File: config.mk
export PLATFORM = asap7
export DESIGN_NAME = pixel_bit_collector_flat
export DESIGN_NICKNAME = d
export VERILOG_FILES = /design/src/rtl/grayblast_pkg.sv /design/src/rtl/pixel_bit_collector_if.sv /design/src/rtl/sync_fifo.sv /design/src/rtl/pixel_bit_collector.sv /design/src/flat_wrapper.sv
export SDC_FILE = /design/constraint.sdc
export NUM_CORES = 1
export LEC_CHECK = 0
export ABC_CLOCK_PERIOD_IN_PS = 680
export BUFFER_PORTS_ARGS = -buffer_cell BUFx3_ASAP7_75t_R
export CORE_MARGIN = 1
export CORE_UTILIZATION = 64
export CORNER = BC
export DETAILED_ROUTE_END_ITERATION = 8
export GPL_TIMING_DRIVEN = 0
export MAX_ROUTING_LAYER = M5
export PLACE_DENSITY_LB_ADDON = 0.05
export SYNTH_ARGS = -nofsm -noshare
export SYNTH_HDL_FRONTEND = slang
export SYNTH_SLANG_ARGS = --single-unit
File: constraint.sdc
# times in ps, capacitances in fF
create_clock -name clk -period 680 [get_ports clk]
set_input_delay 0 -clock clk [delete_from_list [all_inputs] [get_ports clk]]
set_output_delay 0 -clock clk [all_outputs]
set_load 10 [all_outputs]
File: src/rtl/grayblast_pkg.sv
// Shared constants for the grayscale pixel path: collector, VGA output
// stage and top-level parameter overrides all pull their sizes from here.
package grayblast_pkg;

  localparam int GB_PIXEL_BITS = 2;
  localparam int GB_FIFO_DEPTH = 8;
  localparam int GB_PTR_W      = $clog2(GB_FIFO_DEPTH);
  localparam int GB_LEVEL_W    = GB_PTR_W + 1;

  // Width of a counter that must hold 0..pb-1; never narrower than 1 bit.
  function automatic int cnt_width(input int pb);
    return (pb > 1) ? $clog2(pb) : 1;
  endfunction

endpackage

File: src/rtl/pixel_bit_collector_if.sv
// Pixel handshake between the bit collector (master) and the VGA stage.
// Handshake: the master holds pixel_valid high with pixel_data stable while
// a word is available; a word is transferred on every rising clock edge
// where pixel_valid and pixel_ready are both 1. pixel_ready may be raised
// with pixel_valid low; that transfers nothing.
interface pixel_bit_collector_if
  import grayblast_pkg::*;
#(
  parameter int PIXEL_BITS = GB_PIXEL_BITS
);

  logic                  pixel_valid;
  logic                  pixel_ready;
  logic [PIXEL_BITS-1:0] pixel_data;

  modport master (
    output pixel_valid,
    output pixel_data,
    input  pixel_ready
  );

  modport slave (
    input  pixel_valid,
    input  pixel_data,
    output pixel_ready
  );

endinterface

File: src/rtl/sync_fifo.sv
// First-word-fall-through synchronous FIFO. Pointers carry an extra wrap
// bit so full and empty are distinguished without a separate counter.
// A push while full is accepted only when a pop frees a slot that cycle.
module sync_fifo
  import grayblast_pkg::*;
#(
  parameter int WIDTH = GB_PIXEL_BITS,
  parameter int DEPTH = GB_FIFO_DEPTH
) (
  input  logic                       clk,
  input  logic                       rst_n,
  input  logic                       clear,
  input  logic                       push,
  input  logic [WIDTH-1:0]           push_data,
  input  logic                       pop,
  output logic [WIDTH-1:0]           rd_data,
  output logic                       empty,
  output logic                       full,
  output logic [$clog2(DEPTH):0]     level
);

  localparam int PW = $clog2(DEPTH);
  localparam logic [PW:0] ONE = {{PW{1'b0}}, 1'b1};

  logic [PW:0]      wr_ptr;
  logic [PW:0]      rd_ptr;
  logic [WIDTH-1:0] mem [DEPTH];
  logic             do_push;
  logic             do_pop;

  // Status flags, accepted operations and the fall-through head word.
  always_comb begin
    empty   = (wr_ptr == rd_ptr);
    full    = (wr_ptr[PW] != rd_ptr[PW]) && (wr_ptr[PW-1:0] == rd_ptr[PW-1:0]);
    do_pop  = pop & ~empty;
    do_push = push & (~full | do_pop);
    rd_data = empty ? '0 : mem[rd_ptr[PW-1:0]];
  end

  // Pointer and level registers; clear has priority over push/pop.
  always_ff @(posedge clk or negedge rst_n) begin
    if (!rst_n) begin
      wr_ptr <= '0;
      rd_ptr <= '0;
      level  <= '0;
    end else if (clear) begin
      wr_ptr <= '0;
      rd_ptr <= '0;
      level  <= '0;
    end else begin
      if (do_push) wr_ptr <= wr_ptr + ONE;
      if (do_pop)  rd_ptr <= rd_ptr + ONE;
      case ({do_push, do_pop})
        2'b10:   level <= level + ONE;
        2'b01:   level <= level - ONE;
        default: level <= level;
      endcase
    end
  end

  // Storage array; contents are only meaningful between the pointers.
  always_ff @(posedge clk) begin
    if (do_push && !clear) mem[wr_ptr[PW-1:0]] <= push_data;
  end

endmodule

File: src/rtl/pixel_bit_collector.sv
// Packs the core array's serial bit stream MSB-first into pixel words,
// buffers them in a FWFT FIFO and offers them to the VGA stage. Sticky
// overflow/underflow flags report dropped words and premature requests.
module pixel_bit_collector
  import grayblast_pkg::*;
#(
  parameter int PIXEL_BITS = GB_PIXEL_BITS,
  parameter int FIFO_DEPTH = GB_FIFO_DEPTH
) (
  input  logic                          clk,
  input  logic                          rst_n,
  input  logic                          valid_bit,
  input  logic                          output_bit,
  input  logic                          frame_start,
  pixel_bit_collector_if.master         pix,
  output logic [$clog2(FIFO_DEPTH):0]   fifo_level,
  output logic                          overflow,
  output logic                          underflow
);

  localparam int CW = cnt_width(PIXEL_BITS);
  localparam logic [CW-1:0] LAST_BIT = CW'(PIXEL_BITS - 1);
  localparam logic [CW-1:0] CNT_ONE  = CW'(1);

  logic [CW-1:0]         bit_cnt;
  logic [PIXEL_BITS-1:0] shift_reg;
  logic [PIXEL_BITS:0]   shift_ext;
  logic [PIXEL_BITS-1:0] word;
  logic                  word_done;
  logic                  pop;
  logic                  fifo_empty;
  logic                  fifo_full;
  logic [PIXEL_BITS-1:0] head_data;

  // Next shift contents; the widened vector keeps PIXEL_BITS=1 legal.
  always_comb begin
    shift_ext = {shift_reg, output_bit};
    word      = shift_ext[PIXEL_BITS-1:0];
    word_done = valid_bit & ~frame_start & (bit_cnt == LAST_BIT);
    pop       = ~fifo_empty & pix.pixel_ready & ~frame_start;
  end

  // Serial-to-parallel packer; frame_start discards any partial word.
  always_ff @(posedge clk or negedge rst_n) begin
    if (!rst_n) begin
      bit_cnt   <= '0;
      shift_reg <= '0;
    end else if (frame_start) begin
      bit_cnt   <= '0;
      shift_reg <= '0;
    end else if (valid_bit) begin
      shift_reg <= word;
      bit_cnt   <= word_done ? '0 : bit_cnt + CNT_ONE;
    end
  end

  // Sticky debug flags, cleared only by reset or a new frame.
  always_ff @(posedge clk or negedge rst_n) begin
    if (!rst_n) begin
      overflow  <= 1'b0;
      underflow <= 1'b0;
    end else if (frame_start) begin
      overflow  <= 1'b0;
      underflow <= 1'b0;
    end else begin
      if (word_done && fifo_full && !pop) overflow  <= 1'b1;
      if (pix.pixel_ready && fifo_empty)  underflow <= 1'b1;
    end
  end

  sync_fifo #(
    .WIDTH (PIXEL_BITS),
    .DEPTH (FIFO_DEPTH)
  ) u_fifo (
    .clk       (clk),
    .rst_n     (rst_n),
    .clear     (frame_start),
    .push      (word_done),
    .push_data (word),
    .pop       (pop),
    .rd_data   (head_data),
    .empty     (fifo_empty),
    .full      (fifo_full),
    .level     (fifo_level)
  );

  // Present the FIFO head directly to the VGA stage.
  always_comb begin
    pix.pixel_valid = ~fifo_empty;
    pix.pixel_data  = head_data;
  end

endmodule
File: src/flat_wrapper.sv
// flat-port wrapper written by rule: the top's interface ports become plain ports
module pixel_bit_collector_flat import grayblast_pkg::*;
#(
  parameter int PIXEL_BITS = GB_PIXEL_BITS,
  parameter int FIFO_DEPTH = GB_FIFO_DEPTH
)
  (clk, rst_n, valid_bit, output_bit, frame_start, fifo_level, overflow, underflow, pix_pixel_valid, pix_pixel_data, pix_pixel_ready);
  pixel_bit_collector_if #(.PIXEL_BITS(PIXEL_BITS)) pix_i ();
  input  logic clk;
  input  logic rst_n;
  input  logic valid_bit;
  input  logic output_bit;
  input  logic frame_start;
  output logic [$clog2(FIFO_DEPTH):0] fifo_level;
  output logic overflow;
  output logic underflow;
  output wire logic [$bits(pix_i.pixel_valid)-1:0] pix_pixel_valid;
  output wire logic [$bits(pix_i.pixel_data)-1:0] pix_pixel_data;
  input wire logic [$bits(pix_i.pixel_ready)-1:0] pix_pixel_ready;
  assign pix_pixel_valid = pix_i.pixel_valid;
  assign pix_pixel_data = pix_i.pixel_data;
  assign pix_i.pixel_ready = pix_pixel_ready;
  pixel_bit_collector #(.PIXEL_BITS(PIXEL_BITS), .FIFO_DEPTH(FIFO_DEPTH)) u_core (.clk(clk), .rst_n(rst_n), .valid_bit(valid_bit), .output_bit(output_bit), .frame_start(frame_start), .pix(pix_i), .fifo_level(fifo_level), .overflow(overflow), .underflow(underflow));
endmodule
==> summary.txt, run 1 <==
Clock tree
  • CTS tree: built
  • Post-CTS Hold Buffers: 14
  • Max Root-Sink Buffers: 2
  • Clk Latency, worst-skew pair: 38 ps
  • CTS sink count: 32
  • Clock Tree Root: BUFx2
  • Clk slew on worst S/H paths: 24 ps
  • CTS resizes: 0
  • Setup Fix Bufs, Post-CTS: 0
  • Clock buffer count from CTS: 5
  • H-Tree Depth: 2

Timing
  • Final hold vios: 0
  • Unrepaired setup endpoints after global routing: no
  • Pins Over Slew Limit: 0
  • Worst hold slack: approximately 5.4 ps
  • Crit share post-route: 0.389
  • Slew @ Worst Pin: 53.9 ps
  • Fmax: between 3000 and 4000 MHz
  • Relative slew slack: 0.832
  • Final setup fails: 0
  • Setup TNS: 0 ps
  • Post-layout min period: 264 ps
  • Worst clock skew: 3.17 ps

Global routing
  • First-pass GRT wire length: 820 um
  • GRT Max-Usage Layer: M2
  • Total track usage: 0.120
  • Pin count of the biggest net entering global routing: 17
  • Vias in the first global route: 1864
  • GR Util M3: 0.183
  • Global Route M2 Usage: 0.206
  • M4 Use GR: 0.0331
  • Total grt overflow: 0

Run status
  • Outcome: complete, no violations

Setup path
  • Crit-path leading delay family: simple AND/OR/NAND/NOR gates
  • CP bufs+invs: 4
  • Critical path, cell by cell: BUFx6f > XNOR2x1 > AND4x2 > INVx4 > AND3x1 > INVx1 > FAx1 > INVx1 > AND4x1 > AO21x1 > AO21x1
  • CP Capture Type: flop
  • Worst Setup Path Type: flop to flop
  • Worst EP required: ~700 ps
  • Worst r2r src: u_core.u_fifo.wr_ptr[2]
  • Reg2Reg Capture Point: u_core.u_fifo.level[2]
  • Worst-path maximum fanout: 9
  • Worst path slowest cell: DFFASRHQNx1
  • Delay of the slowest cell on the worst path: 45 ps
  • Reg2Reg Setup Slack: 416 ps
  • Critical Path AT: 289 ps
  • R2R depth: 11
  • CP Launch Point: u_core.u_fifo.wr_ptr[2]
  • Critical path startpoint category: flop

Power and ir drop
  • Power density cells: about 5300 nW/um^2
  • Leakage power: 18.8 nW
  • Total power: between 150 and 200 uW
  • VDD IR-drop max: roughly 0.0015 V

Drt
  • Wirelength, routed: 482 um
  • Antenna-violating nets left: 0
  • Drt via density: 6.59
  • TritonRoute pass-1 iters: 3
  • WL per Instance: 1.61 um
  • Drt drc: 0
  • Vias: 1969
  • Iter 0 DRT Violations: 40

Floorplanning
  • Io pins: 15
  • Die H: 8.53 um
  • # rows: 23
  • Die Area: 72.7 um^2
  • Core area: 40.2 um^2
  • Initial Util: 0.678
  • Die X: ~8.5 um

Placed design
  • Dpl cells: about 280
  • IO Port Bufs: 13
  • HPWL Detailed: between 300 and 400 um
  • Routability cong.: ~0.6

Min path
  • Hold endpoint: u_core.shift_reg[0]
  • Worst hold-check path type: input pin to flop
  • Hold_sp: output_bit
  • Hold path cells: 4

Synth
  • FFs w/ async S/R, synth: 0.500
  • Area leader, netlist: DFFASRHQNx1
  • Most used DFF post-synth: DFFHQNx1
  • Synth Cell Area: roughly 27 um^2
  • Yosys top cell area share: 0.222
  • Library cells used by synthesis: 34
  • Sequential fraction of the synthesis area: 0.394
  • Top cells by area, synth: DFFASRHQNx1 (22%), DFFHQNx1 (17%), NAND2x1 (7.7%)
  • Flops & latches, synth: 32
  • Synth warn: 1
  • Cells after Synth: 203
  • Syn avg cell area: ~0.13 um^2

Final layout
  • Max reg flops: 16
  • Antenna cells: 0
  • Final cell count without fillers: 299
  • Layout net count: 259
  • Fill cells: ~190
  • Layout cell share with drive strength beyond 1: 0.372
  • Area Growth Syn to Fin: 17.7%

Flow run
  • Max Cap Viol: 0
==> cells by family after synthesis <==
kind of cell,count (synthesis),share of synthesized area
AO/OA/AOI/OAI,50,0.201
buffers and inverters,40,0.0947
adder cells (fa/ha/maj),1,0.00749
XOR/XNOR,10,0.0610
flip-flops,32,0.394
AND/OR/NAND/NOR,69,0.241
other,1,0.00160
==> power by group <==
group | switching (mW) | internal (mW) | leakage [nW]
registers | 0.00545 | 0.0653 | 3.85
clock network | 0.0250 | 0.0177 | 0.440
logic | 0.0301 | 0.0252 | 14.5
==> routing by layer <==
layer,routed length (um),vias to the layer above
M7,0,-
M3,236,124
M4,51,17
M2,179,1060
M1,-,768
M5,16,0
M6,0,0
==> placed cells by master (no fill, tap or decap), drive strengths merged, types with 8 or more instances in the layout <==
cell       synthesis  routed
AND3               8       8
OA21              16      16
INV               28      29
DFFHQN            16      16
BUF               12      46
OR5                8       8
OA211             11      11
NAND2             24      24
TIEHI              1      16
AO21              13      13
DFFASRHQN         16      16
==> layout make-up <==
type / instances / area [um^2] / share of cell area
Buffer: 12 / 1.31 / 0.0409
Clock buffer: 7 / 0.598 / 0.0186
Clock inverter: 1 / 0.0729 / 0.00227
Inverter: 28 / 1.27 / 0.0395
Multi-Input combinational cell: 130 / 13.9 / 0.433
Sequential cell: 32 / 10.7 / 0.334
Tap cell: 46 / 1.34 / 0.0418
Tie cell: 16 / 0.700 / 0.0218
Timing Repair Buffer: 27 / 2.16 / 0.0672
==> worst max-delay path by stage <==
stage / end / slack [ps] / depth (start not counted)
3_5_place_dp: u_core.u_fifo.level[2] / 424 / 11
6_report: u_core.u_fifo.level[2] / 416 / 11
2_1_floorplan: u_core.u_fifo.level[2] / 435 / 11
3_3_place_gp: u_core.u_fifo.level[2] / 427 / 11
5_1_grt: u_core.u_fifo.level[2] / 407 / 11
4_1_cts: u_core.u_fifo.level[2] / 421 / 11
==> synthesized netlist by cell type (all sizes together), types with 7 or more instances <==
cell	instances
DFFHQN	16
BUF	12
INV	28
XNOR2	7
OA21	16
OR5	8
OA211	11
AND2	7
AO21	13
DFFASRHQN	16
NAND2	24
AND3	8
==> worst register-to-register path, delay by kind of cell, from the launching register on <==
kind,cells,stage delay [ps]
adders and majority gates,1,22
and+or+nand+nor,3,83
AOI/OAI and AO/OA,2,27
xor gates and xnor gates,1,24
DFF,1,45
buffers and inverters,4,51
==> through the flow <==
step,setup WS [ps],utilization,cell area (um^2)
after global placement,427,0.755,30.4
final,416,0.797,32.1
after detailed placement,424,0.755,30.4
after CTS,421,0.797,32.1
after floorplan,435,-,27.9
after global routing,407,0.797,32.1
(Power assumes the default switching activity.)
==> run 2, diff against run 1 <==
--- a/config.mk
+++ b/config.mk
@@ -5,10 +5,11 @@
 export SDC_FILE = /design/constraint.sdc
 export NUM_CORES = 1
 export LEC_CHECK = 0
-export ABC_CLOCK_PERIOD_IN_PS = 680
+export ABC_AREA = 1
+export ABC_CLOCK_PERIOD_IN_PS = 250
 export BUFFER_PORTS_ARGS = -buffer_cell BUFx3_ASAP7_75t_R
 export CORE_MARGIN = 1
-export CORE_UTILIZATION = 64
+export CORE_UTILIZATION = 60
 export CORNER = BC
 export DETAILED_ROUTE_END_ITERATION = 8
 export GPL_TIMING_DRIVEN = 0
==> constraint.sdc (replaced) <==
# times in ps, capacitances in fF
create_clock -name clk -period 250 [get_ports clk]
set_input_delay 0 -clock clk [delete_from_list [all_inputs] [get_ports clk]]
set_output_delay 0 -clock clk [all_outputs]
set_load 10 [all_outputs]
==> summary.txt, run 2 <==
Run status
  • Outcome: complete, no violations

Clock tree
  • CTS sink count: 32 (unchanged)
  • CTS tree: built
  • Clock Tree Root: BUFx2
  • Clock buffer count from CTS: 5 (unchanged)
  • Clk Latency, worst-skew pair: 38 ps (about the same)
  • Max Root-Sink Buffers: 2 (unchanged)
  • Clk slew on worst S/H paths: 24 ps (about the same)
  • H-Tree Depth: 2 (unchanged)

Power and ir drop
  • Flop pwr share: 0.391 (-0.028)
  • VDD IR-drop max: 0.00284 V (+86%)
  • Leakage power: 20.2 nW (+7.2%)
  • NetSw: 202 uW (+230%)
  • Combinational power share: 0.391 (+0.063)
  • Internal Power: 308 uW (+180%)
  • Clk network pwr share: 0.218 (-0.035)
  • Switching Fraction: 0.395 (+0.0368)
  • Power density cells: 15100 nW/um^2 (+190%)

Setup path
  • Worst-path maximum fanout: 6 (-3)
  • Critical path startpoint category: flop
  • Worst path slowest cell: DFFASRHQNx1
  • CP bufs+invs: 0 (-4)
  • Worst EP required: 274 ps (-431 ps)
  • Crit-path leading delay family: XOR/XNOR gates
  • Critical Path Most Common Cell: XOR2x2
  • Critical path, cell by cell: XOR2x2 > NOR2x1 > AOI21x1 > NAND2x2 > FAx1 > XNOR2x2 > XOR2x2 > OAI21x1
  • Worst Setup Path Type: flop to flop
  • Critical Path AT: 269 ps (-20 ps)
  • CP Capture Type: flop
  • Delay of the slowest cell on the worst path: 63 ps (+18 ps)

Drt
  • Antenna-violating nets left: 0 (unchanged)
  • WL per Instance: 1.40 um (-13%)
  • Iter 0 DRT Violations: 39 (-2.5%)
  • Drt drc: 0 (unchanged)
  • Wirelength, routed: 447 um (-7.3%)
  • Drt via density: 5.94 (-9.7%)
  • TritonRoute pass-1 iters: 4 (+1)
  • Vias: 1896 (-3.7%)

Final layout
  • Area Growth Syn to Fin: 17.0%
  • Post-layout util: 0.724 (-0.0731)
  • Layout net count: 275 (+6.2%)
  • Layout cell share with drive strength beyond 1: 0.297 (-0.0741)
  • Final cell count without fillers: 319 (+6.7%)
  • Max reg flops: 16 (unchanged)
  • Most frequent cells in the layout: INVx1 (33), NAND2x1 (33), BUFx2 (20), OAI21x1 (20)
  • Antenna cells: 0 (unchanged)

Synth
  • Most used DFF post-synth: DFFHQNx1
  • Cells after Synth: 219 (+7.9%)
  • Area leader, netlist: DFFASRHQNx1
  • Synth warn: 1 (unchanged)
  • Sequential fraction of the synthesis area: 0.372 (-0.0221)
  • Flops & latches, synth: 32 (unchanged)
  • Synth top cells by count: INVx1 (33), NAND2x1 (33), OAI21x1 (20)
  • Library cells used by synthesis: 30 (-12%)
  • Yosys top cell area share: 0.210 (-0.0125)
  • Syn avg cell area: 0.132 um^2 (-1.8%)
  • Synth Cell Area: 28.9 um^2 (+5.9%)
  • Top cells by area, synth: DFFASRHQNx1 (21%), DFFHQNx1 (16%), NAND2x1 (10%)
  • FFs w/ async S/R, synth: 0.500 (unchanged)

Floorplanning
  • Die Area: 79.9 um^2 (+9.9%)
  • # rows: 25 (+8.7%)
  • Initial Util: 0.619 (-0.0585)
  • Core area: 46.7 um^2 (+16%)
  • Die H: 8.94 um (+4.8%)
  • Io pins: 15 (unchanged)
  • Die X: 8.94 um (+4.8%)

Timing
  • Slew @ Worst Pin: 63.7 ps (+9.81 ps)
  • Crit share post-route: 0.981 (+0.592)
  • Pins Over Slew Limit: 0 (unchanged)
  • Post-layout min period: 245 ps (-19.3 ps)
  • Relative slew slack: 0.801 (-0.0307)
  • Final hold vios: 0 (unchanged)
  • Worst clock skew: 4.10 ps (+0.932 ps)
  • Setup TNS: 0 ps (unchanged)
  • Unrepaired setup endpoints after global routing: no
  • Final setup fails: 0 (unchanged)
  • Fmax: 4080 MHz (+7.9%)

Global routing
  • GRT Max-Usage Layer: M2
  • Vias in the first global route: 1752 (-6.0%)
  • Pin count of the biggest net entering global routing: 17 (unchanged)
  • GR Util M3: 0.149 (-0.0337)
  • Global Route M2 Usage: 0.178 (-0.0286)
  • First-pass GRT wire length: 761 um (-7.2%)
  • Total grt overflow: 0 (unchanged)
  • Total track usage: 0.0995 (-0.0205)
  • M4 Use GR: 0.0247 (-0.00844)

Flow run
  • Max Cap Viol: 0 (unchanged)

Placed design
  • Routability cong.: 0.571 (-7.1%)
  • IO Port Bufs: 14 (+1)
  • HPWL Detailed: 354 um (+1.1%)
  • Dpl cells: 298 (+7.6%)

Min path
  • Worst hold-check path type: input pin to flop
[run 2: changes by cell type in the layout (fill, tap and decap cells not counted), sizes merged, moves of 7 or more]
| cell | previous run | this run |
|---|---|---|
| OAI21 | 1 | 20 |
| INV | 29 | 36 |
| BUF | 46 | 39 |
| NAND2 | 24 | 36 |
| NOR2 | 3 | 13 |
| OR5 | 8 | 0 |
| OA211 | 11 | 2 |
[run 2: cells by family (layout without fill, tap and decap cells)]
group	Yosys count	after routing	synth area share
buffers and inverters	40	75	0.0767
flip-flops	32	32	0.372
XOR/XNOR	13	13	0.0737
AND/OR/NAND/NOR	72	72	0.241
adder cells (fa/ha/maj)	1	1	0.00707
AO/OA/AOI/OAI	60	60	0.228
other	1	16	0.00151
[run 2: final cells by class]
cell class	count	area, um^2
buffer	6	0.700
clock buffer	6	0.481
clock inverter	2	0.146
fill	270	12.9
inverter	34	1.52
multi-input combinational	146	15.9
sequential	32	10.7
tap	50	1.46
tie	16	0.700
timing repair buffer	27	2.17
[run 2: what timing repair did]
item | 4_1_cts | 5_1_grt
hold buffers | 12 | 1
setup buffers | 0 | 0
resized for setup | 0 | 0
endpoints found under the setup margin | 0 | 0
endpoints found under the hold margin | 30 | 1
[run 2: path summary, 6_finish.rpt]
check	start	to	slack [ps]	cells past startpoint
worst max-delay path	u_core.u_fifo.wr_ptr[0]	u_core.u_fifo.level[2]	5	8
worst min-delay path	output_bit	u_core.u_fifo.mem[3][0]	5	5
worst max register to register	u_core.u_fifo.wr_ptr[0]	u_core.u_fifo.level[2]	5	8
worst min register to register	u_core.u_fifo.mem[7][1]	u_core.u_fifo.mem[7][1]	36	1
max in group asynchronous	rst_n	u_core.u_fifo.level[0]	224	5
min in group asynchronous	rst_n	u_core.u_fifo.rd_ptr[1]	7	5
[run 2: through the flow]
stage          power (mW)  hold slack [ps]  worst slack (ps)  instance area [um^2]
2_1_floorplan       0.368            -16.9              21.7                  29.5
3_3_place_gp        0.400             3.81              10.1                  32.2
3_5_place_dp        0.401             3.75              9.35                  32.2
4_1_cts             0.512            0.871              6.41                  33.7
5_1_grt             0.526             2.84             0.505                  33.8
6_report            0.510             4.84              4.87                  33.8
[run 2: power by group through the flow]
stage / logic [mW] / registers, mW / clock network, mW
final: 0.199 / 0.199 / 0.111
after global routing: 0.207 / 0.201 / 0.119
after CTS: 0.200 / 0.199 / 0.113
after detailed placement: 0.195 / 0.206 / 0
after global placement: 0.194 / 0.205 / 0
after floorplan: 0.164 / 0.204 / 0
[run 2: worst min-delay path, delay by kind of cell]
| family | cells | cell delay (ps) |
|---|---|---|
| buffers and inverters | 3 | 39 |
| and+or+nand+nor | 2 | 16 |
[run 2: per-layer routing]
layer / routed length (um) / part of all wire
M6: 0 / 0
M3: 214 / 0.48
M4: 28 / 0.063
M2: 193 / 0.43
M7: 0 / 0
M5: 10 / 0.022
==> run 3, diff against run 2 <==
==> constraint.sdc (replaced) <==
# times in ps, capacitances in fF
create_clock -name clk -period 250 [get_ports clk]
set_input_delay 12.5 -clock clk [delete_from_list [all_inputs] [get_ports clk]]
set_output_delay 12.5 -clock clk [all_outputs]
set_load 10 [all_outputs]
==> summary.txt, run 3 (synthesized netlist as in run 2, its figures left out) <==
Run status
  • Outcome: complete, no violations

Floorplanning
  • Core area: 46.7 um^2 (unchanged)
  • Io pins: 15 (unchanged)
  • Initial Util: 0.619 (unchanged)
  • # rows: 25 (unchanged)
  • Die Area: 79.9 um^2 (unchanged)
  • Die X: 8.94 um (unchanged)
  • Die H: 8.94 um (unchanged)

Clock tree
  • CTS resizes: 0 (unchanged)
  • Clock buffer count from CTS: 5 (unchanged)
  • Clk Latency, worst-skew pair: 38 ps (about the same)
  • Max Root-Sink Buffers: 2 (unchanged)
  • CTS tree: built
  • Clk slew on worst S/H paths: 24 ps (about the same)
  • CTS sink count: 32 (unchanged)
  • Clock Tree Root: BUFx2
  • H-Tree Depth: 2 (unchanged)
  • Setup Fix Bufs, Post-CTS: 0 (unchanged)

Global routing
  • Total grt overflow: 0 (unchanged)
  • Vias in the first global route: 1733 (-1.1%)
  • First-pass GRT wire length: 758 um (-0.39%)
  • Total track usage: 0.0991 (-0.000362)
  • Pin count of the biggest net entering global routing: 17 (unchanged)

Drt
  • Iter 0 DRT Violations: 31 (-21%)
  • Vias: 1858 (-2.0%)
  • Wirelength, routed: 442 um (-1.1%)
  • TritonRoute pass-1 iters: 4 (unchanged)
  • Drt via density: 5.94 (-0.13%)
  • Antenna-violating nets left: 0 (unchanged)
  • WL per Instance: 1.41 um (+0.78%)
  • Drt drc: 0 (unchanged)

Placed design
  • HPWL Detailed: 354 um (unchanged)
  • Pre-CTS setup slack: 9.35 ps (unchanged)
  • Routability cong.: 0.571 (unchanged)
  • Dpl cells: 298 (unchanged)
  • IO Port Bufs: 14 (unchanged)

Timing
  • Crit share post-route: 0.981 (about the same)
  • Final setup fails: 0 (unchanged)
  • Slew @ Worst Pin: 63.7 ps (-0.0149 ps)
  • Final WS setup: 4.80 ps (-0.0742 ps)
  • Setup TNS: 0 ps (unchanged)
  • Relative slew slack: 0.801 (about the same)
  • Post-layout min period: 245 ps (+0.0742 ps)
  • Worst clock skew: 4.11 ps (+0.0126 ps)
  • Unrepaired setup endpoints after global routing: no
  • Pins Over Slew Limit: 0 (unchanged)
  • Fmax: 4080 MHz (about the same)
  • Final hold vios: 0 (unchanged)
  • Worst hold slack: 2.61 ps (-2.23 ps)

Final layout
  • Area Growth Syn to Fin: 15.5%
  • Antenna cells: 0 (unchanged)
  • Max reg flops: 16 (unchanged)
  • Layout cell share with drive strength beyond 1: 0.281 (-0.0160)
  • Most frequent cells in the layout: INVx1 (33), NAND2x1 (33), OAI21x1 (20)
  • Final cell count without fillers: 313 (-1.9%)
  • Layout net count: 269 (-2.2%)

Setup path
  • Worst Setup Path Type: flop to flop
  • CP Capture Type: flop
  • R2R depth: 8 (unchanged)
  • Critical path startpoint category: flop
  • Critical Path AT: 269 ps (about the same)
  • Worst EP required: 274 ps (about the same)
  • Worst-path maximum fanout: 6 (unchanged)

Min path
  • Hold path cells: 4 (-1)
  • Worst hold-check path type: input pin to flop

Power and ir drop
  • VDD IR-drop max: 0.00284 V (about the same)
  • Power density cells: 15200 nW/um^2 (+0.99%)
  • Leakage power: 19.9 nW (-1.3%)

Flow run
  • Max Cap Viol: 0 (unchanged)
-- run 3: cell count changes in the layout (fill, tap and decap cells not counted), sizes merged --
cell / change
BUF: -6
-- run 3: final timing paths --
kind                                         start  slack, ps                       to
setup / recovery           u_core.u_fifo.wr_ptr[0]          5   u_core.u_fifo.level[2]
hold / removal                          output_bit          3  u_core.u_fifo.mem[3][0]
setup reg to reg           u_core.u_fifo.wr_ptr[0]          5   u_core.u_fifo.level[2]
hold reg to reg            u_core.u_fifo.mem[7][1]         36  u_core.u_fifo.mem[7][1]
max in group asynchronous                    rst_n        224   u_core.u_fifo.level[0]
min in group asynchronous                    rst_n          8  u_core.u_fifo.rd_ptr[1]
-- run 3: timing repair --
item                       4_1_cts  5_1_grt
setup endpoints to repair        0        0
hold endpoints to repair        27        0
hold buffers                     7        0
-- run 3: area by class of cell --
| class | instances | area, um^2 |
|---|---|---|
| inverters | 34 | 1.52 |
| multi-input cells | 146 | 15.9 |
| tie cells | 16 | 0.700 |
| fillers | 271 | 13.3 |
| well taps | 50 | 1.46 |
| repair buffers | 21 | 1.74 |
| flip-flops and latches | 32 | 10.7 |
| clock inverters | 2 | 0.146 |
| clock buffers | 6 | 0.481 |
| plain buffers | 6 | 0.700 |
-- run 3: layer usage --
metal	up-vias	part of all wire	track usage	routed length [um]
M3	54	0.48	0.148	213
M5	0	0.020	0.0209	9
M2	1030	0.43	0.178	191
M1	760	-	-	-
M4	14	0.061	0.0247	27
M6	0	0	-	0
M7	-	0	-	0
-- run 3: worst max-delay path, cell delays in order (launching register included) --
cell         delay (ps)
DFFASRHQNx1          63
XOR2x2               35
NOR2x1               12
AOI21x1              23
NAND2x2              17
FAx1                 21
XNOR2x2              29
XOR2x2               19
OAI21x1               9
-- run 3: per-stage QoR --
step,utilization,area [um^2],power [mW]
2_1_floorplan,-,29.5,0.368
5_1_grt,0.715,33.4,0.524
4_1_cts,0.715,33.4,0.511
3_5_place_dp,0.691,32.2,0.401
3_3_place_gp,0.691,32.2,0.400
6_report,0.715,33.4,0.508
-- run 3: report_power, final --
| group | leakage [nW] | switching (mW) | internal (mW) |
|---|---|---|---|
| combinational | 15.4 | 0.114 | 0.0830 |
| sequential | 4.09 | 0.0165 | 0.183 |
| clock | 0.402 | 0.0707 | 0.0409 |
